`src/rtl/can_tx_scheduler.sv`:
```
// Shares one CAN transmitter among NUM_MB mailboxes: lowest identifier wins, with retry, arbitration-loss and IFS handling.
// Optional TX_WATCHDOG_EN adds a baud-tick timeout on the transmitter handshake and a watchdog_trip pulse.
`timescale 1ns/1ps
module can_tx_scheduler #(
    parameter int NUM_MB    = 4,
    parameter int ID_W      = 11,
    parameter int DATA_W    = 64,
    parameter int MAX_RETRY = 8,
    parameter int IFS_BITS  = 3
) (
    input  logic                     clk,
    input  logic                     RESET_N,
    input  logic                     baud_clk,
    input  logic [NUM_MB-1:0]        mb_req,
    input  logic [NUM_MB*ID_W-1:0]   mb_id,
    input  logic [NUM_MB*DATA_W-1:0] mb_data,
    output logic [NUM_MB-1:0]        mb_done,
    output logic [NUM_MB-1:0]        mb_err,
    output logic [ID_W-1:0]          tx_address,
    output logic [DATA_W-1:0]        tx_data,
    output logic                     send_data,
    input  logic                     tx_busy,
    input  logic                     tx_ok,
    input  logic                     arb_lost,
    input  logic                     tx_fail,
`ifdef TX_WATCHDOG_EN
    output logic                     watchdog_trip,
`endif
    output logic [2:0]               active_mb
);

    typedef enum logic [2:0] {IDLE, SELECT, LAUNCH, WAIT_START, WAIT_END, IFS} state_e;

    state_e              state_q;
    logic [ID_W-1:0]     addr_q;
    logic [DATA_W-1:0]   data_q;
    logic                send_q;
    logic [NUM_MB-1:0]   done_q;
    logic [NUM_MB-1:0]   err_q;
    logic [2:0]          active_q;
    logic [3:0]          retry_q [NUM_MB];
    logic [7:0]          ifs_q;

    logic                win_found;
    logic [2:0]          win_idx;
    logic [ID_W-1:0]     win_id;
    logic [DATA_W-1:0]   win_data;
    logic [NUM_MB-1:0]   act_oh;
    logic [3:0]          cur_retry;
    logic [3:0]          retry_d;
    logic                retry_max;
    logic                start_to;
    logic                end_to;
    logic                fail_now;
    logic                frame_end;

    // Strict '<' keeps the lowest index on identifier ties.
    always_comb begin
        win_found = 1'b0;
        win_idx   = '0;
        win_id    = '0;
        win_data  = '0;
        for (int i = 0; i < NUM_MB; i++) begin
            if (mb_req[i] && (!win_found || (mb_id[i*ID_W +: ID_W] < win_id))) begin
                win_found = 1'b1;
                win_idx   = 3'(i);
                win_id    = mb_id[i*ID_W +: ID_W];
                win_data  = mb_data[i*DATA_W +: DATA_W];
            end
        end
    end

    always_comb begin
        act_oh    = '0;
        cur_retry = '0;
        for (int i = 0; i < NUM_MB; i++) begin
            act_oh[i] = (active_q == 3'(i));
            if (act_oh[i]) cur_retry = retry_q[i];
        end
    end

    assign retry_d   = cur_retry + 4'd1;
    assign retry_max = (retry_d == 4'(MAX_RETRY));
    assign fail_now  = ((state_q == WAIT_START) && start_to) ||
                       ((state_q == WAIT_END) && !tx_ok && (tx_fail || end_to));
    assign frame_end = tx_ok || tx_fail || arb_lost || end_to;

`ifdef TX_WATCHDOG_EN
    logic [15:0] wd_q;
    logic        trip_q;

    always_ff @(posedge clk or negedge RESET_N) begin
        if (!RESET_N) begin
            wd_q   <= '0;
            trip_q <= 1'b0;
        end else begin
            trip_q <= start_to || end_to;
            if ((state_q == LAUNCH) || ((state_q == WAIT_START) && tx_busy))
                wd_q <= '0;
            else if (((state_q == WAIT_START) || (state_q == WAIT_END)) && baud_clk)
                wd_q <= wd_q + 16'd1;
        end
    end

    assign start_to = (state_q == WAIT_START) && !tx_busy && baud_clk && (wd_q == 16'd3);
    assign end_to   = (state_q == WAIT_END) && !tx_ok && !tx_fail && !arb_lost &&
                      baud_clk && (wd_q == 16'd199);
    assign watchdog_trip = trip_q;
`else
    assign start_to = 1'b0;
    assign end_to   = 1'b0;
`endif

    always_ff @(posedge clk or negedge RESET_N) begin
        if (!RESET_N) begin
            state_q  <= IDLE;
            addr_q   <= '0;
            data_q   <= '0;
            send_q   <= 1'b0;
            done_q   <= '0;
            err_q    <= '0;
            active_q <= '0;
            ifs_q    <= '0;
            for (int i = 0; i < NUM_MB; i++) retry_q[i] <= '0;
        end else begin
            send_q <= 1'b0;
            done_q <= '0;
            err_q  <= '0;
            if (fail_now) begin
                err_q <= retry_max ? act_oh : '0;
                for (int i = 0; i < NUM_MB; i++)
                    if (act_oh[i]) retry_q[i] <= retry_max ? 4'd0 : retry_d;
            end
            case (state_q)
                IDLE: if (|mb_req) state_q <= SELECT;
                SELECT: begin
                    if (win_found) begin
                        addr_q   <= win_id;
                        data_q   <= win_data;
                        active_q <= win_idx;
                        state_q  <= LAUNCH;
                    end else begin
                        state_q <= IDLE;
                    end
                end
                LAUNCH: begin
                    send_q  <= 1'b1;
                    state_q <= WAIT_START;
                end
                WAIT_START: begin
                    if (tx_busy) begin
                        state_q <= WAIT_END;
                    end else if (start_to) begin
                        ifs_q   <= '0;
                        state_q <= IFS;
                    end
                end
                WAIT_END: begin
                    if (frame_end) begin
                        ifs_q   <= '0;
                        state_q <= IFS;
                    end
                    if (tx_ok) begin
                        done_q <= act_oh;
                        for (int i = 0; i < NUM_MB; i++)
                            if (act_oh[i]) retry_q[i] <= '0;
                    end
                end
                // Foreign traffic on the bus restarts the idle count.
                IFS: begin
                    if (tx_busy) begin
                        ifs_q <= '0;
                    end else if (baud_clk) begin
                        if (ifs_q == 8'(IFS_BITS - 1)) state_q <= IDLE;
                        else                           ifs_q   <= ifs_q + 8'd1;
                    end
                end
                default: state_q <= IDLE;
            endcase
        end
    end

    assign tx_address = addr_q;
    assign tx_data    = data_q;
    assign send_data  = send_q;
    assign mb_done    = done_q;
    assign mb_err     = err_q;
    assign active_mb  = active_q;

endmodule

```
`config.mk`:
```
export PLATFORM = ihp-sg13g2
export DESIGN_NAME = can_tx_scheduler
export DESIGN_NICKNAME = d
export VERILOG_FILES = /design/src/rtl/can_tx_scheduler.sv
export SDC_FILE = /design/constraint.sdc
export NUM_CORES = 1
export LEC_CHECK = 0
export BUFFER_PORTS_ARGS = -buffer_cell sg13g2_buf_2
export CAP_MARGIN = 30
export CORE_MARGIN = 20
export CORE_UTILIZATION = 44
export CTS_BUF_LIST = sg13g2_buf_4 sg13g2_buf_8 sg13g2_buf_16
export DETAILED_ROUTE_END_ITERATION = 7
export MAX_ROUTING_LAYER = Metal4
export PLACE_DENSITY_LB_ADDON = 0.15
export SLEW_MARGIN = 15
export SYNTH_ARGS = -nofsm -noshare
export SYNTH_HDL_FRONTEND = slang
export SYNTH_SLANG_ARGS = --single-unit
```
`constraint.sdc`:
```
create_clock -name clk -period 3.5 [get_ports clk]
set_input_delay 0.175 -clock clk [delete_from_list [all_inputs] [get_ports clk]]
set_output_delay 0.175 -clock clk [all_outputs]
set_load 0.02 [all_outputs]
```
; Yosys cells after proc, flatten, opt, wreduce, memory -nomap -nowiden
; Index checks and enable logic that the tools add are counted.
[word_totals]
regBits = 114
wordCells = 105
inputBits = 311
[op_classes]
n_mux = 49
magnitude_cmp = 3
n_eq_ne = 18
add_sub_neg = 2
n_reduce_logical = 21
[op_table]
columns = op, n
row1 = two-way mux 64 bit, 4
row2 = two-way mux 4 bit, 17
row3 = two-way mux 16 bit, 3
row4 = two-way mux 11 bit, 4
row5 = less-than comparator 11 bit, 3
row6 = two-way mux 8 bit, 4
row7 = two-way mux 3 bit, 8
row8 = one-hot mux 3 bit (6 select lines), 1
row9 = one-hot mux 8 bit (2 select lines), 1
row10 = equality test 3 x 2 -> 1 bit (second input constant), 4
row11 = inequality test 2 bit (second input constant), 5
row12 = adder 8 x 1 -> 8 bit (second input constant), 1
row13 = equality test 8 x 2 -> 1 bit (second input constant), 1
row14 = equality test 3 x 1 -> 1 bit (second input constant), 2
row15 = equality test 3 bit (second input constant), 2
row16 = logical NOT 3 bit, 2
row17 = two-way mux 1 bit, 6
row18 = inequality test 3 bit (second input constant), 2
row19 = AND reduction 6 bit, 1
row20 = logical AND 1 bit, 5
row21 = logical OR 1 bit, 5
row22 = adder 4 x 1 -> 4 bit (second input constant), 1
row23 = equality test 4 bit (second input constant), 1
row24 = logical NOT 1 bit, 4
row25 = 6 further kinds, 6

; Depth between registers and ports, before layout
[logic_depth]
ltp_word = 15
ltp_mapped = 21

; Worst setup path after synthesis
; Ideal clock, no wire load.
[synth_path]
path_kind = input to register
startpoint = in mb_id[6]
endpoint = reg data_q[53], in the netlist tx_data[53]
setup_time_ns = 0.121
n_path_buf = 7
t_arrival_ns = 2.439
slack_ns = 0.940
t_required_ns = 3.379
path_stages = 21
cell_sequence = buf_8 > nor2b_1 > or4_1 > or3_1 > a21o_2 > nand2_1 > buf_4 > mux2_1 > or3_1 > a221oi_1 > buf_8 > buf_8 > nand2b_1 > a21oi_2 > nor4_2 > a21o_1 > buf_2 > buf_8 > buf_8 > nand4_1 > nand3_1
[synth_via]
elab_chain_len = 14
word_cells_on_any_way = 21
[synth_lines]
columns = element, line_no
row1 = from (decl), 15  ; input logic [NUM_MB*ID_W-1:0] mb_id,
row2 = two-way mux 11 bit *, 64  ; if (mb_req[i] && (!win_found || (mb_id[i*ID_W +: ID_W] < win_id))) begin
row3 = less-than comparator 11 bit, 64
row4 = logical OR 1 bit, 64
row5 = logical AND 1 bit, 64
row6 = two-way mux 11 bit or two-way mux 1 bit (tied branches), 64
row7 = less-than comparator 11 bit or logical NOT 1 bit (tied branches), 64
row8 = logical OR 1 bit, 64
row9 = logical AND 1 bit, 64
row10 = two-way mux 11 bit or two-way mux 1 bit (tied branches), 64
row11 = less-than comparator 11 bit or logical NOT 1 bit (tied branches), 64
row12 = logical OR 1 bit, 64
row13 = logical AND 1 bit, 64
row14 = two-way mux 1 bit, 64
row15 = AND reduction 2 bit (no source line), n/a
row16 = to (signal assigned), 139  ; data_q <= win_data;
row17 = to (decl), 36  ; logic [DATA_W-1:0] data_q;
; Every way passes the cells marked *; elsewhere a longest branch is shown, timed or not.
; A chain may end at the register's enable or synchronous reset.

; Worst setup path after layout
[layout_path]
startpoint = in mb_req[0]
endpoint = reg data_q[44], in the netlist tx_data[44]
[layout_via]
elab_chain_len = 14
word_cells_on_any_way = 24
[layout_lines]
columns = element, line_no
row1 = from (decl), 14  ; input logic [NUM_MB-1:0] mb_req,
row2 = two-way mux 11 bit or two-way mux 1 bit (tied branches), 64
row3 = less-than comparator 11 bit or logical NOT 1 bit (tied branches), 64
row4 = logical OR 1 bit, 64
row5 = logical AND 1 bit, 64
row6 = two-way mux 11 bit or two-way mux 1 bit (tied branches), 64
row7 = less-than comparator 11 bit or logical NOT 1 bit (tied branches), 64
row8 = logical OR 1 bit, 64
row9 = logical AND 1 bit, 64
row10 = two-way mux 11 bit or two-way mux 1 bit (tied branches), 64
row11 = less-than comparator 11 bit or logical NOT 1 bit (tied branches), 64
row12 = logical OR 1 bit, 64
row13 = logical AND 1 bit, 64
row14 = two-way mux 1 bit, 64
row15 = AND reduction 2 bit (no source line), n/a
; Parallel ways exist; a longest one is shown, timed or not.

==> impl_metrics.env <==
export IMPL_number_of_max_fanout_violations_in_the_final_report=1
export IMPL_failed_checks="max-fanout violations"
export IMPL_pre_cts_ws_ns=0.2802
export IMPL_worst_slew_margin_rel=0.7752
export IMPL_die_area_mm2=0.05490
export IMPL_maxcap_viol_count=0
export IMPL_synth_cell_type_count=40
export IMPL_setup_tns_final_ns=0
export IMPL_most_repeated_cell_in_the_gate_level_netlist_after_synthesis="sg13g2_nand2_1"
export IMPL_sequential_element_share_of_the_synthesized_area=0.3333
export IMPL_worst_path_largest_cell_delay_ns=0.28
export IMPL_hold_viol_final=0
export IMPL_p_leak_nw=1008
export IMPL_postSynthNetCount=1648
export IMPL_detailed_place_hpwl_um=43420
export IMPL_fin_cells=1910
export IMPL_dr_wl_metal4_um=1505
export IMPL_timing_critical_path_fanout_max=8
export IMPL_crit_path_frequent_cell="sg13g2_buf_1"
export IMPL_compound_cell_area_share_of_the_yosys_netlist=0.1488
export IMPL_utilization=0.6226
export IMPL_finalInstanceArea_mm2=0.02282
export IMPL_grt_use_total=0.1703
export IMPL_cts_inserted_buffers=49
export IMPL_dpl_cell_count=1796
export IMPL_area_share_of_the_largest_cell_type_after_synthesis=0.3333
export IMPL_nets=2208
export IMPL_fraction_of_synthesized_cell_area_in_xor_and_xnor_cells=0.009613
export IMPL_die_height_um=234.3
export IMPL_cts_tree="done"
export IMPL_drc=0
export IMPL_postSynthRegisterBits=113
export IMPL_synth_comb_area_leader="simple AND/OR/NAND/NOR gates"
export IMPL_yosys_area_share_simple=0.3911
export IMPL_setup_worst_path_start_class="input pin"
export IMPL_slew_violations=0
export IMPL_worst_skew_pair_late_latency_ns=0.37
export IMPL_cts_root_buf="sg13g2_buf_8"
export IMPL_area_growth_from_synthesis_to_final_layout_pct=37.38
export IMPL_cts_setup_buffers=0
export IMPL_ios=398
export IMPL_firstDrtPassIters=5
export IMPL_post_synth_inst_count=1337
export IMPL_grt_pass1_wl_um=77980
export IMPL_synth_area_mux_share=0.03004
export IMPL_antenna_violating_nets_post_route=0
export IMPL_run_status="complete, but fails checks"
export IMPL_finalWeightedCongestion=0.7659
export IMPL_via_per_inst=5.905
export IMPL_n_tap_cell=0
export IMPL_critical_path_arrival_ns=3.12
export IMPL_ctsLongestPathBuffers=3
export IMPL_post_dp_cell_area_mm2=0.02042
export IMPL_worstSetupPathType="input pin to register"
export IMPL_rsz0062_at_grt="no"
export IMPL_antenna_found_initial=0
export IMPL_post_drt_wl_per_cell_um=27.58
export IMPL_yosysWarningCount=1
export IMPL_worst_setup_path_end_kind="register"
export IMPL_syn_avg_cell_area_um2=12.42
export IMPL_drive_above_1_share=0.2440
export IMPL_detailedRoute_firstIterationViolations=577
export IMPL_drt_total_wl_um=52690
export IMPL_min_period_over_period=0.8210
export IMPL_synth_area_top_cells="sg13g2_dfrbpq_1 33%, sg13g2_nand2_1 10%, sg13g2_o21ai_1 9.2%"
export IMPL_fin_hold_ws_ns=0.01525
export IMPL_post_synth_top_area_cell="sg13g2_dfrbpq_1"
export IMPL_final_setup_viol_count=0
export IMPL_core_rowCount=50
export IMPL_chipWidth_um=234.3
export IMPL_htree_num_levels=5
export IMPL_post_synth_instance_area_mm2=0.01661
export IMPL_globalRoute_totalOverflow=0
export IMPL_io_buffer_count=396
export IMPL_critical_path_slowest_cell="sg13g2_a21o_1"
export IMPL_cts_reportedPaths_clkPinSlew_ns=0.02
export IMPL_grt_pass1_vias=11440
export IMPL_wl_metal2_um=27560
export IMPL_skew_ns=0.01125
export IMPL_crit_path_cell_trace="buf_2, buf_1, inv_1, a21oi_1, a221oi_1, or3_1, o21ai_1, mux2_1, o21ai_1, a221oi_1, buf_1, buf_1, nand2b_1, a21oi_2, nor4_2, a21o_1, buf_1, buf_1, nand4_1, nand3_1"
export IMPL_tightestPinTransition_ns=0.5638
export IMPL_vdd_ir_drop_worst_mv=11.19
export IMPL_hold_path_class="input pin to register"
export IMPL_clkSinkCount=113
export IMPL_grt_start_max_net_pins=17
export IMPL_inserted_diodes=0
export IMPL_timing_fmax_mhz=348.0
export IMPL_synth_common_cells="233 x sg13g2_nand2_1, 169 x sg13g2_o21ai_1, 135 x sg13g2_nor2_1, 113 x sg13g2_dfrbpq_1, 92 x sg13g2_buf_1"
export IMPL_synth_flop_cell="sg13g2_dfrbpq_1"
export IMPL_detailroute_wirelength_metal3_um=23620
export IMPL_start_util=0.4532
export IMPL_layout_min_cycle_time_ns=2.873
export IMPL_crit_required_ns=3.75
export IMPL_power_total_mw=6.906
export IMPL_core_area_mm2=0.03665
export IMPL_dr_total_vias=11280
export IMPL_power_density_mw_per_mm2=302.6
export IMPL_postLayoutSetupSlackWorst_ns=0.6265
## path summary, 6_finish.rpt
path / slack [ns] / end / start / depth (start not counted)
worst max-delay path: 0.63 / tx_data[44]$_DFFE_PN0P_ / mb_req[0] / 20
worst min-delay path: 0.02 / tx_address[2]$_DFFE_PN0P_ / mb_id[35] / 3
worst max register to register: 1.61 / tx_data[35]$_DFFE_PN0P_ / state_q[0]$_DFFE_PN0P_ / 8
worst min register to register: 0.29 / retry_q[15]$_DFF_PN0_ / retry_q[15]$_DFF_PN0_ / 2
max in group asynchronous: 2.25 / retry_q[3]$_DFF_PN0_ / RESET_N / 5
min in group asynchronous: 0.40 / tx_data[51]$_DFFE_PN0P_ / RESET_N / 2
## sequential cells by signal, indices dropped and copies added, names as in the netlist
register and count:
active_mb 2, ifs_q 8, mb_done 4, mb_err 4
retry_q 16, send_data 1, state_q 3, tx_address 11
tx_data 64
## power breakdown
group | switching, mW | internal, mW
Combinational | 1.37 | 0.927
Clock | 0.562 | 1.37
Sequential | 0.184 | 2.49
Total | 2.12 | 4.79
## cell families (layout without fill, tap and decap cells)
family,count (synthesis),in the layout
flip-flops,113,113
other,1,1
AO/OA/AOI/OAI,253,253
multiplexers,23,23
buffers and inverters,172,745
XOR/XNOR,11,11
AND/OR/NAND/NOR,764,764
## area by class of cell
type | instances | area, um^2
flip-flops and latches | 113 | 5536
inverters | 45 | 246.8
clock buffers | 49 | 1504
fillers | 2059 | 13830
clock inverters | 15 | 81.65
tie cells | 1 | 7.258
multi-input cells | 1051 | 9627
repair buffers | 636 | 5817
## routing by layer
metal,vias up,GRT usage,part of all wire
Metal2,5217,0.3058,0.52
Metal5,-,-,0
Metal1,5796,-,-
Metal4,0,0,0.029
Metal3,265,0.1973,0.45
## cell usage in the layout (no fill, tap or decap), types with 5 or more instances in the layout
cell type             instances
sg13g2_or3_1                  7
sg13g2_dfrbpq_1             113
sg13g2_nor2_1               135
sg13g2_and3_1                 5
sg13g2_mux2_1                18
sg13g2_xor2_1                 5
sg13g2_nor2b_1               81
sg13g2_nand2_1              233
sg13g2_buf_1                182
sg13g2_a21oi_1               37
sg13g2_nor3_1                78
sg13g2_buf_8                 34
sg13g2_a22oi_1               19
sg13g2_nand3_1               89
sg13g2_o21ai_1              169
sg13g2_nand2b_1              23
sg13g2_xnor2_1                6
sg13g2_buf_16                16
sg13g2_and2_1                12
sg13g2_inv_1                 59
sg13g2_dlygate4sd3_1         50
sg13g2_or2_1                 15
sg13g2_buf_2                403
sg13g2_nand4_1               71
sg13g2_a21o_1                 5
sg13g2_a221oi_1              19
## critical path: cells and delay by family
family / cells / cell delay (ns)
simple gates: 5 / 0.69
buf+inv: 7 / 1.23
mux: 1 / 0.13
compound gates: 7 / 0.88
## what timing repair did
action                    CTS  global route
hold buffers               49             1
hold endpoints to repair   49             1
gates resized for setup     0             0
Note: power is estimated with default switching activity, not from simulation.
